## src/rtl/camera_downsampler.sv

```systemverilog
// ============================================================================
// Module   : camera_downsampler
// Purpose  : Byte-serial RGB565 camera capture -> RGB332 frame-buffer writes
//            with X/Y addresses clipped to SCREEN_WIDTH x SCREEN_HEIGHT.
// Option   : define TEST_PATTERN_EN to enable horizontal colour bars when
//            TEST_MODE=1 (framing still follows the camera).
// Revision : 1.0 - initial release
// ============================================================================
`default_nettype none

module camera_downsampler #(
  parameter int SCREEN_WIDTH  = 176,
  parameter int SCREEN_HEIGHT = 144
) (
  input  logic       CLK,
  input  logic       RESET_N,
  input  logic [7:0] CAM_DATA,
  input  logic       CAM_HREF,
  input  logic       CAM_VSYNC,
  input  logic       TEST_MODE,
  output logic [7:0] PIXEL_OUT,
  output logic       W_EN,
  output logic [9:0] X_ADDR,
  output logic [9:0] Y_ADDR,
  output logic       FRAME_DONE
);

  typedef enum logic [1:0] {
    WAIT_FRAME  = 2'd0,
    WAIT_LINE   = 2'd1,
    SECOND_BYTE = 2'd2,
    FIRST_BYTE  = 2'd3
  } state_t;

  localparam logic [9:0] C_CNT_MAX = 10'd1023;
  localparam logic [9:0] C_WIDTH   = 10'(SCREEN_WIDTH);
  localparam logic [9:0] C_HEIGHT  = 10'(SCREEN_HEIGHT);

  state_t     state_q, state_d;
  logic       vsync_q, vsync_d;
  logic       href_q, href_d;
  logic [7:0] byte1_q, byte1_d;
  logic [9:0] x_q, x_d;
  logic [9:0] y_q, y_d;
  logic       line_pix_q, line_pix_d;
  logic [7:0] pixel_out_q, pixel_out_d;
  logic       w_en_q, w_en_d;
  logic [9:0] x_addr_q, x_addr_d;
  logic [9:0] y_addr_q, y_addr_d;
  logic       frame_done_q, frame_done_d;

  logic       w_vsync_rise;
  logic       w_vsync_fall;
  logic       w_href_fall;
  logic [7:0] w_pixel;

  // Edges are taken between the live input and its one-cycle-old copy.
  always_comb begin
    w_vsync_rise = CAM_VSYNC & ~vsync_q;
    w_vsync_fall = ~CAM_VSYNC & vsync_q;
    w_href_fall  = ~CAM_HREF & href_q;
  end

`ifdef TEST_PATTERN_EN
  // Pixel source: colour bars by current row in test mode, else RGB565 -> RGB332.
  always_comb begin
    if (TEST_MODE) begin
      if (y_q < 10'd48)      w_pixel = 8'hE0;
      else if (y_q < 10'd96) w_pixel = 8'h1C;
      else                   w_pixel = 8'h03;
    end else begin
      w_pixel = {byte1_q[7:5], byte1_q[2:0], CAM_DATA[4:3]};
    end
  end
`else
  logic unused_test_mode;
  assign unused_test_mode = TEST_MODE;

  // Pixel source: top bits of R, G and B from the two RGB565 bytes.
  always_comb begin
    w_pixel = {byte1_q[7:5], byte1_q[2:0], CAM_DATA[4:3]};
  end
`endif

  // Next-state logic: capture FSM, X/Y counters and the registered write port.
  always_comb begin
    state_d      = state_q;
    vsync_d      = CAM_VSYNC;
    href_d       = CAM_HREF;
    byte1_d      = byte1_q;
    x_d          = x_q;
    y_d          = y_q;
    line_pix_d   = line_pix_q;
    pixel_out_d  = pixel_out_q;
    w_en_d       = 1'b0;
    x_addr_d     = x_addr_q;
    y_addr_d     = y_addr_q;
    frame_done_d = 1'b0;

    if (w_vsync_rise) begin
      // Frame end overrides everything, including a second byte this cycle.
      frame_done_d = 1'b1;
      x_d          = 10'd0;
      y_d          = 10'd0;
      line_pix_d   = 1'b0;
      state_d      = WAIT_FRAME;
    end else begin
      // A line only advances Y if it produced at least one pixel.
      if (w_href_fall) begin
        x_d        = 10'd0;
        line_pix_d = 1'b0;
        if (line_pix_q && (y_q != C_CNT_MAX)) begin
          y_d = y_q + 10'd1;
        end
      end

      case (state_q)
        WAIT_FRAME: begin
          if (w_vsync_fall) state_d = WAIT_LINE;
        end
        WAIT_LINE, FIRST_BYTE: begin
          if (CAM_HREF) begin
            byte1_d = CAM_DATA;
            state_d = SECOND_BYTE;
          end else begin
            state_d = WAIT_LINE;
          end
        end
        SECOND_BYTE: begin
          if (CAM_HREF) begin
            pixel_out_d = w_pixel;
            x_addr_d    = x_q;
            y_addr_d    = y_q;
            w_en_d      = (x_q < C_WIDTH) && (y_q < C_HEIGHT);
            line_pix_d  = 1'b1;
            if (x_q != C_CNT_MAX) x_d = x_q + 10'd1;
            state_d     = FIRST_BYTE;
          end else begin
            // Odd trailing byte: drop it.
            state_d = WAIT_LINE;
          end
        end
        default: state_d = WAIT_FRAME;
      endcase
    end
  end

  // State and output registers with asynchronous active-low clear.
  always_ff @(posedge CLK or negedge RESET_N) begin
    if (!RESET_N) begin
      state_q      <= WAIT_FRAME;
      vsync_q      <= 1'b0;
      href_q       <= 1'b0;
      byte1_q      <= 8'd0;
      x_q          <= 10'd0;
      y_q          <= 10'd0;
      line_pix_q   <= 1'b0;
      pixel_out_q  <= 8'd0;
      w_en_q       <= 1'b0;
      x_addr_q     <= 10'd0;
      y_addr_q     <= 10'd0;
      frame_done_q <= 1'b0;
    end else begin
      state_q      <= state_d;
      vsync_q      <= vsync_d;
      href_q       <= href_d;
      byte1_q      <= byte1_d;
      x_q          <= x_d;
      y_q          <= y_d;
      line_pix_q   <= line_pix_d;
      pixel_out_q  <= pixel_out_d;
      w_en_q       <= w_en_d;
      x_addr_q     <= x_addr_d;
      y_addr_q     <= y_addr_d;
      frame_done_q <= frame_done_d;
    end
  end

  assign PIXEL_OUT  = pixel_out_q;
  assign W_EN       = w_en_q;
  assign X_ADDR     = x_addr_q;
  assign Y_ADDR     = y_addr_q;
  assign FRAME_DONE = frame_done_q;

endmodule

`default_nettype wire

```

## config.mk

```make
export PLATFORM = asap7
export DESIGN_NAME = camera_downsampler
export DESIGN_NICKNAME = d
export VERILOG_FILES = /design/src/rtl/camera_downsampler.sv
export SDC_FILE = /design/constraint.sdc
export NUM_CORES = 1
export LEC_CHECK = 0
export ABC_AREA = 1
export BUFFER_PORTS_ARGS = -buffer_cell BUFx3_ASAP7_75t_R
export CAP_MARGIN = 10
export CORE_AREA = 1.5 1.5 16.1 10.5
export CORNER = BC
export DETAILED_ROUTE_END_ITERATION = 7
export DIE_AREA = 0 0 17.6 12
export HOLD_SLACK_MARGIN = 5.0
export PLACE_DENSITY = 0.53
export SLEW_MARGIN = 20
export SYNTH_ARGS = -nofsm -noshare
export SYNTH_HDL_FRONTEND = slang
export SYNTH_SLANG_ARGS = --single-unit
export TNS_END_PERCENT = 5
```

## constraint.sdc

```tcl
# times in ps, capacitances in fF
create_clock -name CLK -period 350 [get_ports CLK]
set_input_delay 70 -clock CLK [delete_from_list [all_inputs] [get_ports CLK]]
set_output_delay 70 -clock CLK [all_outputs]
set_load 5 [all_outputs]
```

==> results of run 1 <==
## synth_stat cells (all sizes together) (2+ instances only)
library cell / instances / area share, %
INV: 58 / 5.7
AND2: 7 / 1.4
OAI21: 9 / 2.3
DFFASRHQN: 61 / 51
OA211: 2 / 0.52
NOR2: 37 / 7.6
NAND3: 6 / 2.1
AOI21: 13 / 3.4
NAND2: 27 / 5.3
OR4: 2 / 0.45
XOR2: 3 / 1.1
NOR3: 4 / 1.4
AND3: 25 / 4.9
OA21: 6 / 1.4
BUF: 12 / 2.2
AO21: 42 / 8.2
## cell families after synthesis
group,count (synthesis)
AND/OR/NAND/NOR,109
other,1
flip-flops,61
XOR/XNOR,3
AO/OA/AOI/OAI,73
buffers and inverters,70
## cell type report
cell class	instances	area share, %
timing repair buffer	44	7.11
inverter	58	4.74
tie	61	4.93
multi-input combinational	185	33.7
clock buffer	15	3.37
sequential	61	42.7
tap	64	3.45
## how the worst max path moves through the flow
stage          startpoint            to  cells past startpoint
2_1_floorplan   CAM_VSYNC  PIXEL_OUT[0]                      6
3_3_place_gp     CAM_HREF  PIXEL_OUT[4]                      6
3_5_place_dp     CAM_HREF  PIXEL_OUT[4]                      6
4_1_cts        state_q[1]  PIXEL_OUT[7]                      6
5_1_grt        state_q[1]  PIXEL_OUT[2]                      6
6_report       state_q[1]  PIXEL_OUT[2]                      6
## power by group
| group | switching [W] | leakage (nW) | internal [W] |
|---|---|---|---|
| combinational | 0.000111 | 17.3 | 0.0000745 |
| clock | 0.0000906 | 1.46 | 0.000126 |
| sequential | 0.0000228 | 6.36 | 0.000233 |
## state kept, by name, indices dropped and copies added, names as in the netlist
| signal | flops |
|---|---|
| PIXEL_OUT | 8 |
| href_q | 1 |
| state_q | 2 |
| X_ADDR | 10 |
| FRAME_DONE | 1 |
| x_q | 10 |
| line_pix_q | 1 |
| y_q | 10 |
| Y_ADDR | 10 |
| byte1_q | 6 |
| vsync_q | 1 |
| W_EN | 1 |
## stage by stage
stage          hold slack, ps  cell area (sq um)  total power, W
4_1_cts                  21.5               54.1        0.000664
2_1_floorplan            40.5               47.6        0.000393
6_report                 22.9               54.1        0.000657
5_1_grt                  20.2               54.1        0.000681
3_3_place_gp             42.6               52.3        0.000447
3_5_place_dp             43.2               52.3        0.000448
## routing by layer
metal | GRT usage, % | part of all wire (%) | vias to the layer above
M7 | 0 | 0 | -
M6 | 0 | 0 | 0
M5 | 1.19 | 2.1 | 0
M4 | 3.17 | 9.0 | 23
M3 | 8.17 | 41 | 110
M2 | 12.9 | 48 | 1662
M1 | - | - | 1145
==> run summary, run 1 <==
Outcome - finished, final reports clean
FP Rows - 32
HPWL after DPL - 609 um
Endpoints failing hold - 0
# DRC - 0
Mapped Cells - 317
Largest net degree at the start of global routing - 62
Leakage Power - 25.1 nW
Worst Hold Endpoint - vsync_q
Clock Pin Slew Worst Setup and Hold Paths - 15 ps
Worst setup margin - 127 ps
Mean Syn Cell Area - 0.142 sq um
M2 wire length - 414 um
H-tree Lvls - 3
DIE AREA - 211 sq um
Worst hold start - CAM_VSYNC
Worst R2R Path Depth - 6
Fin crit share - 63.7%
WP data required - 382 ps
Min cycle time layout - 223 ps
Via Count - 2940
Clock Latency Late Sink - 46 ps
Most frequent cells in the layout - DFFASRHQNx1, TIEHIx1, INVx1
Launching point of the worst reg2reg path - state_q[1]
Routed length on M4 - 78 um
Simple-Gate Fraction of Synth Area - 23.4%
CP top delay family - simple AND/OR/NAND/NOR gates
RSZ-0062 raised after global routing - no
Worst reg2reg path endpoint - PIXEL_OUT[2]
Post-layout util - 43.0%
Worst slew pin tran - 159 ps
Routed length per placed instance - 1.77 um
Post-synthesis compound-gate area fraction - 16.2%
Root cell of the clock tree - BUFx4
Die Y-Extent - 12 um
WL M3 - 351 um
Setup tns final - 0 ps
WS Path Type - reg2reg
# Post-CTS Setup Buffers - 0
Peak supply drop - 0.00276 V
Adder-Cell Fraction of Synth Area - 0%
DR vias/cell - 6.02
TritonCTS clock tree - built
Gpl congestion - 0.541
Drt total wl - 863 um
Hold Buf Count CTS - 0
Ys flop type - DFFASRHQNx1
Non-Filler Instances - 488
Total CTS buffers - 9
Max-Cap Viols - 0
First-pass GRT wire length - 1370 um
Multi-input gate area - 18.2 sq um
IO Port Bufs - 41
Relative max-transition margin - 50.3%
Initial core utilization - 35.7%
Reg area - 23.1 sq um
Die Wd - 17.6 um
Final setup vio count - 0
Vias in the first global route - 2728
Post-Syn Area - 45.0 sq um
ANT nets after route - 0
Gr usage total - 5.11%
FILL cells - 683
Longest Clk Path Bufs - 2
Crit. End Element - register
Fmax - 4480 MHz
Yosys synthesis warning count - 1
Post-placement cell count - 473
Seq/Total Area, Yosys - 51.4%
CP Buf/Inv Count - 2
Final Slew Violations - 0
Post-synth ARST share - 100%
Worst-path maximum fanout - 37
Reg2Reg Setup Slack - 127 ps
Slowest CP cell - DFFASRHQNx1
Crit path DAT - 255 ps
Post-synthesis register bit count - 61
Setup Slack @ Placement - 98.1 ps
Startpoint Class - register
Layout net count - 433
CP peak stage delay - 46 ps
GR Overflow Total - 0
Area grow syn2layout - 20.4%
# clock sinks - 61
Worst-path cell chain - INVx1, AND3x1, AND2x2, INVx2, NOR2x1, AO21x1
Cell variety after synth - 23
Ports - 43
Initial DRT Pass Iterations - 4
Initial DRC count - 97
CORE AREA - 126 sq um
Clock Skew - 2.82 ps
XOR/XNOR share of the synthesized area - 1.07%
N_diodes - 0
WHS Path Cells - 1
Share of cells above drive strength 1 - 19.3%
Worst min path class - in2reg
Pwr/cell area - 12100 nW/um^2
Post_cts resized - 0
Main combinational cell family by area after synthesis - simple AND/OR/NAND/NOR gates
No activity file was read; power rests on OpenSTA's default activity.
==> run 2: changes to the inputs <==
==> constraint.sdc (replaced) <==
# times in ps, capacitances in fF
create_clock -name CLK -period 210 [get_ports CLK]
set_input_delay 42 -clock CLK [delete_from_list [all_inputs] [get_ports CLK]]
set_output_delay 42 -clock CLK [all_outputs]
set_load 5 [all_outputs]
==> run 2 against run 1 <==
Compared with the run above: critical path depth stayed put; maximum frequency grew 13%; die area stayed put; hold slack got worse by 17 ps; largest cell class unchanged; flip-flop and latch count stayed put; combinational power grew 75%; cell area increased by 4.4%; critical endpoint is now x_q[4]; global-route usage is 0.18 points higher; clock skew about the same; clock power is 96% higher.
==> run summary, run 2 (same netlist as run 1, synthesis figures left out) <==
Worst min path class - in2async
Peak supply drop - 0.00431 V (+57%)
Vias in the first global route - 2769 (+1.5%)
H-tree Lvls - 3 (unchanged)
Initial core utilization - 35.7% (unchanged)
N_diodes - 0 (unchanged)
CP peak stage delay - 49 ps (+3 ps)
IO Port Bufs - 41 (unchanged)
Root cell of the clock tree - BUFx4
CP Buf/Inv Count - 2 (unchanged)
CORE AREA - 126 sq um (unchanged)
Endpoints failing hold - 0 (unchanged)
WP data required - 242 ps (-140 ps)
Most frequent cells in the layout - DFFASRHQNx1, TIEHIx1, INVx1
Gr usage total - 5.28% (+0.18 points)
Startpoint Class - register
First-pass GRT wire length - 1420 um (+3.8%)
Slowest CP cell - DFFASRHQNx1
Share of cells above drive strength 1 - 23.3% (+4.0 points)
Worst slew pin tran - 78.3 ps (-80.6 ps)
WHS - 6.00 ps (-16.9 ps)
Leakage Power - 27.8 nW (+11%)
HPWL after DPL - 650 um (+6.8%)
Initial DRC count - 70 (-28%)
Fmax - 5060 MHz (+13%)
Final Slew Violations - 0 (unchanged)
CP top delay family - flip-flops
ANT nets after route - 0 (unchanged)
# clock sinks - 61 (unchanged)
Final setup vio count - 0 (unchanged)
Post_cts resized - 0 (unchanged)
Clock Skew - 2.82 ps (-0.000660 ps)
Clock Pin Slew Worst Setup and Hold Paths - 16 ps (about the same)
Clock Latency Late Sink - 46 ps (about the same)
Crit path DAT - 229 ps (-26 ps)
Largest net degree at the start of global routing - 35 (-44%)
TritonCTS clock tree - built
FP Rows - 32 (unchanged)
Drt total wl - 876 um (+1.5%)
Gpl congestion - 0.551 (+1.8%)
Routed length per placed instance - 1.72 um (-2.9%)
Pwr/cell area - 20700 nW/um^2 (+71%)
Relative max-transition margin - 75.5% (+25 points)
DR vias/cell - 6.02 (-0.12%)
Area grow syn2layout - 25.7%
Initial DRT Pass Iterations - 2 (-2)
Worst-path cell chain - AND3x1, BUFx3, OA211x2, NAND2x1, INVx1, NOR2x1
GR Overflow Total - 0 (unchanged)
Fin crit share - 94.2% (+30 points)
Via Count - 3069 (+4.4%)
Die Wd - 17.6 um (unchanged)
Max-Cap Viols - 0 (unchanged)
# DRC - 0 (unchanged)
Hold Buf Count CTS - 4 (+4)
WS Path Type - reg2reg
Post-layout util - 44.9% (+1.9 points)
Total power - 0.00117 W (+78%)
DIE AREA - 211 sq um (unchanged)
Outcome - finished, final reports clean
Die Y-Extent - 12 um (unchanged)
Non-Filler Instances - 510 (+4.5%)
Ports - 43 (unchanged)
Worst-path maximum fanout - 23 (-38%)
Longest Clk Path Bufs - 2 (unchanged)
Min cycle time layout - 198 ps (-25.2 ps)
# Post-CTS Setup Buffers - 0 (unchanged)
Post-placement cell count - 484 (+2.3%)
Layout net count - 454 (+4.8%)
Total CTS buffers - 9 (unchanged)
Crit. End Element - register
Setup tns final - 0 ps (unchanged)
RSZ-0062 raised after global routing - no
## run 2: cell types whose count changed in the layout (fill, tap and decap cells not counted), sizes merged
cell  delta
INV      +1
BUF     +21
## run 2: routing by layer
metal | vias up | share of wire (%) | GRT usage [%] | wire length, um
M7 | - | 0 | 0 | 0
M6 | 0 | 0 | 0 | 0
M5 | 0 | 2.5 | 1.40 | 22
M4 | 25 | 10 | 3.11 | 90
M3 | 132 | 40 | 8.20 | 352
M2 | 1724 | 47 | 13.7 | 410
M1 | 1188 | - | - | -
## run 2: power by group
group	internal, W	leakage (nW)	switching (W)
clock network	0.000263	1.88	0.000160
logic	0.000134	19.6	0.000190
registers	0.000388	6.36	0.0000361
total	0.000786	27.8	0.000386
## run 2: final cells by class
class | count | area (sq um)
multi-input cells | 185 | 18.2
tie cells | 61 | 2.67
fillers | 671 | 69.5
clock inverters | 1 | 0.0729
clock buffers | 15 | 2.14
repair buffers | 65 | 5.83
inverters | 58 | 2.57
well taps | 64 | 1.87
flip-flops and latches | 61 | 23.1
## run 2: stage by stage
step / cell area [sq um] / setup WS [ps]
4_1_cts: 56.1 / 12.7
3_3_place_gp: 53.6 / 11.2
3_5_place_dp: 53.6 / 9.19
5_1_grt: 56.5 / 6.67
2_1_floorplan: 47.6 / 24.4
6_report: 56.5 / 12.2
## run 2: final timing paths
kind,start,end,slack [ps],cells after the start
max in group asynchronous,RESET_N,y_q[4],156,3
worst min-delay path,RESET_N,X_ADDR[6],6,2
min in group CLK,CAM_HREF,href_q,9,2
worst max-delay path,state_q[0],x_q[4],12,6
worst max register to register,state_q[0],x_q[4],12,6
worst min register to register,x_q[5],x_q[5],43,1
==> run 3: changes to the inputs <==
--- a/config.mk
+++ b/config.mk
@@ -14,6 +14,7 @@
 export DIE_AREA = 0 0 17.6 12
 export HOLD_SLACK_MARGIN = 5.0
 export PLACE_DENSITY = 0.53
+export REMOVE_ABC_BUFFERS = 1
 export SLEW_MARGIN = 20
 export SYNTH_ARGS = -nofsm -noshare
 export SYNTH_HDL_FRONTEND = slang
==> constraint.sdc (replaced) <==
# times in ps, capacitances in fF
create_clock -name CLK -period 200 [get_ports CLK]
set_input_delay 40 -clock CLK [delete_from_list [all_inputs] [get_ports CLK]]
set_output_delay 40 -clock CLK [all_outputs]
set_load 5 [all_outputs]
==> run 3 against run 2 <==
Compared with the run above: utilization is essentially flat; clock-buffer cell count shrank 4; register-to-register slack got worse by 3 ps; largest power group unchanged.
==> run summary, run 3 (same netlist as run 1, synthesis figures left out) <==
Clock Skew - 2.99 ps (+0.167 ps)
RSZ-0062 raised after global routing - no
Area grow syn2layout - 25.6%
Gr usage total - 5.27% (-0.0089 points)
Clock Latency Late Sink - 46 ps (about the same)
WP data required - 232 ps (-9 ps)
# DRC - 0 (unchanged)
Drt total wl - 881 um (+0.57%)
Layout net count - 461 (+1.5%)
DR vias/cell - 5.92 (-1.6%)
Outcome - finished, final reports clean
Initial DRC count - 49 (-30%)
Leakage Power - 27.9 nW (+0.22%)
Post-placement cell count - 490 (+1.2%)
Die Wd - 17.6 um (unchanged)
HPWL after DPL - 656 um (+1.0%)
Root cell of the clock tree - BUFx4
Longest Clk Path Bufs - 2 (unchanged)
Crit path DAT - 223 ps (-6 ps)
Fmax - 5240 MHz (+3.6%)
Gpl congestion - 0.528 (-4.1%)
GR Overflow Total - 0 (unchanged)
H-tree Lvls - 3 (unchanged)
Peak supply drop - 0.00565 V (+31%)
Min cycle time layout - 191 ps (-6.94 ps)
# clock sinks - 61 (unchanged)
DIE AREA - 211 sq um (unchanged)
Routed length per placed instance - 1.70 um (-0.79%)
Worst slew pin tran - 73.3 ps (-5.03 ps)
Endpoints failing hold - 0 (unchanged)
Vias in the first global route - 2781 (+0.43%)
Final setup vio count - 0 (unchanged)
Startpoint Class - register
WS Path Type - reg2reg
Fin crit share - 95.4% (+1.2 points)
# Post-CTS Setup Buffers - 0 (unchanged)
CORE AREA - 126 sq um (unchanged)
Max-Cap Viols - 0 (unchanged)
Via Count - 3061 (-0.26%)
Initial core utilization - 35.7% (unchanged)
N_diodes - 0 (unchanged)
TritonCTS clock tree - built
First-pass GRT wire length - 1430 um (+0.35%)
Ports - 43 (unchanged)
Most frequent cells in the layout - DFFASRHQNx1, TIEHIx1, BUFx3
Die Y-Extent - 12 um (unchanged)
Pwr/cell area - 20000 nW/um^2 (-3.5%)
Relative max-transition margin - 77.1% (+1.6 points)
Total CTS buffers - 9 (unchanged)
IO Port Bufs - 41 (unchanged)
Final Slew Violations - 0 (unchanged)
Initial DRT Pass Iterations - 3 (+1)
Clock Pin Slew Worst Setup and Hold Paths - 17 ps (about the same)
FP Rows - 32 (unchanged)
Worst setup margin - 9.19 ps (-3.06 ps)
Setup Slack @ Placement - 14.2 ps (+5.00 ps)
Post_cts resized - 0 (unchanged)
Share of cells above drive strength 1 - 24.5% (+1.2 points)
Largest net degree at the start of global routing - 32 (-8.6%)
ANT nets after route - 0 (unchanged)
Worst-path maximum fanout - 9 (-61%)
Setup tns final - 0 ps (unchanged)
Non-Filler Instances - 517 (+1.4%)
Crit. End Element - register
Worst min path class - in2async
## run 3: routing by layer
metal	track usage (%)	wire (um)	part of all wire, %	vias to the layer above
M3	8.34	348	40	113
M4	2.39	65	7.4	25
M6	0	0	0	0
M5	1.35	21	2.4	0
M1	-	-	-	1202
M2	14.2	445	51	1721
M7	0	0	0	-
## run 3: power by group
group          internal, W  switching (W)
logic             0.000143       0.000199
registers         0.000407      0.0000375
clock network     0.000161       0.000183
## run 3: worst paths after layout
check	from	end	slack, ps	depth (start not counted)
max	y_q[1]	y_q[3]	9	7
min	RESET_N	X_ADDR[4]	12	2
max reg2reg	y_q[1]	y_q[3]	9	7
min reg2reg	x_q[5]	x_q[5]	44	1
max in group asynchronous	RESET_N	y_q[4]	128	3
min in group CLK	CAM_DATA[3]	PIXEL_OUT[0]	12	3
## run 3: cell type report
cell class	instances	area, sq um
Fill cell	659	69.5
Sequential cell	61	23.1
Multi-Input combinational cell	185	18.2
Timing Repair Buffer	72	6.37
Tie cell	61	2.67
Inverter	58	2.57
Tap cell	64	1.87
Clock buffer	11	1.22
Clock inverter	5	0.394
## run 3: repair_timing
item,CTS,global route
setup endpoints to repair,0,0
hold buffers,10,1
endpoints found under the hold margin,37,1
## run 3: worst max-delay path, cell delays in order, from the launching register on
cell,delay (ps)
DFFASRHQNx1,56
NOR3x1,26
NAND3x1,23
NOR3x1,17
AOI21x1,13
BUFx6f,18
OAI21x1,9
NAND2x1,11
## run 3: per-stage QoR
| stage | util, % | area, sq um | hold slack [ps] | power [W] |
|---|---|---|---|---|
| global placement | 42.9 | 54.0 | 42.6 | 0.000791 |
| finish | 44.8 | 56.5 | 11.9 | 0.00113 |
| floorplan | - | 46.6 | 23.1 | 0.000678 |
| global route | 44.8 | 56.5 | 10.0 | 0.00117 |
| CTS | 44.8 | 56.4 | 5.62 | 0.00114 |
| detailed placement | 42.9 | 54.0 | 42.7 | 0.000793 |
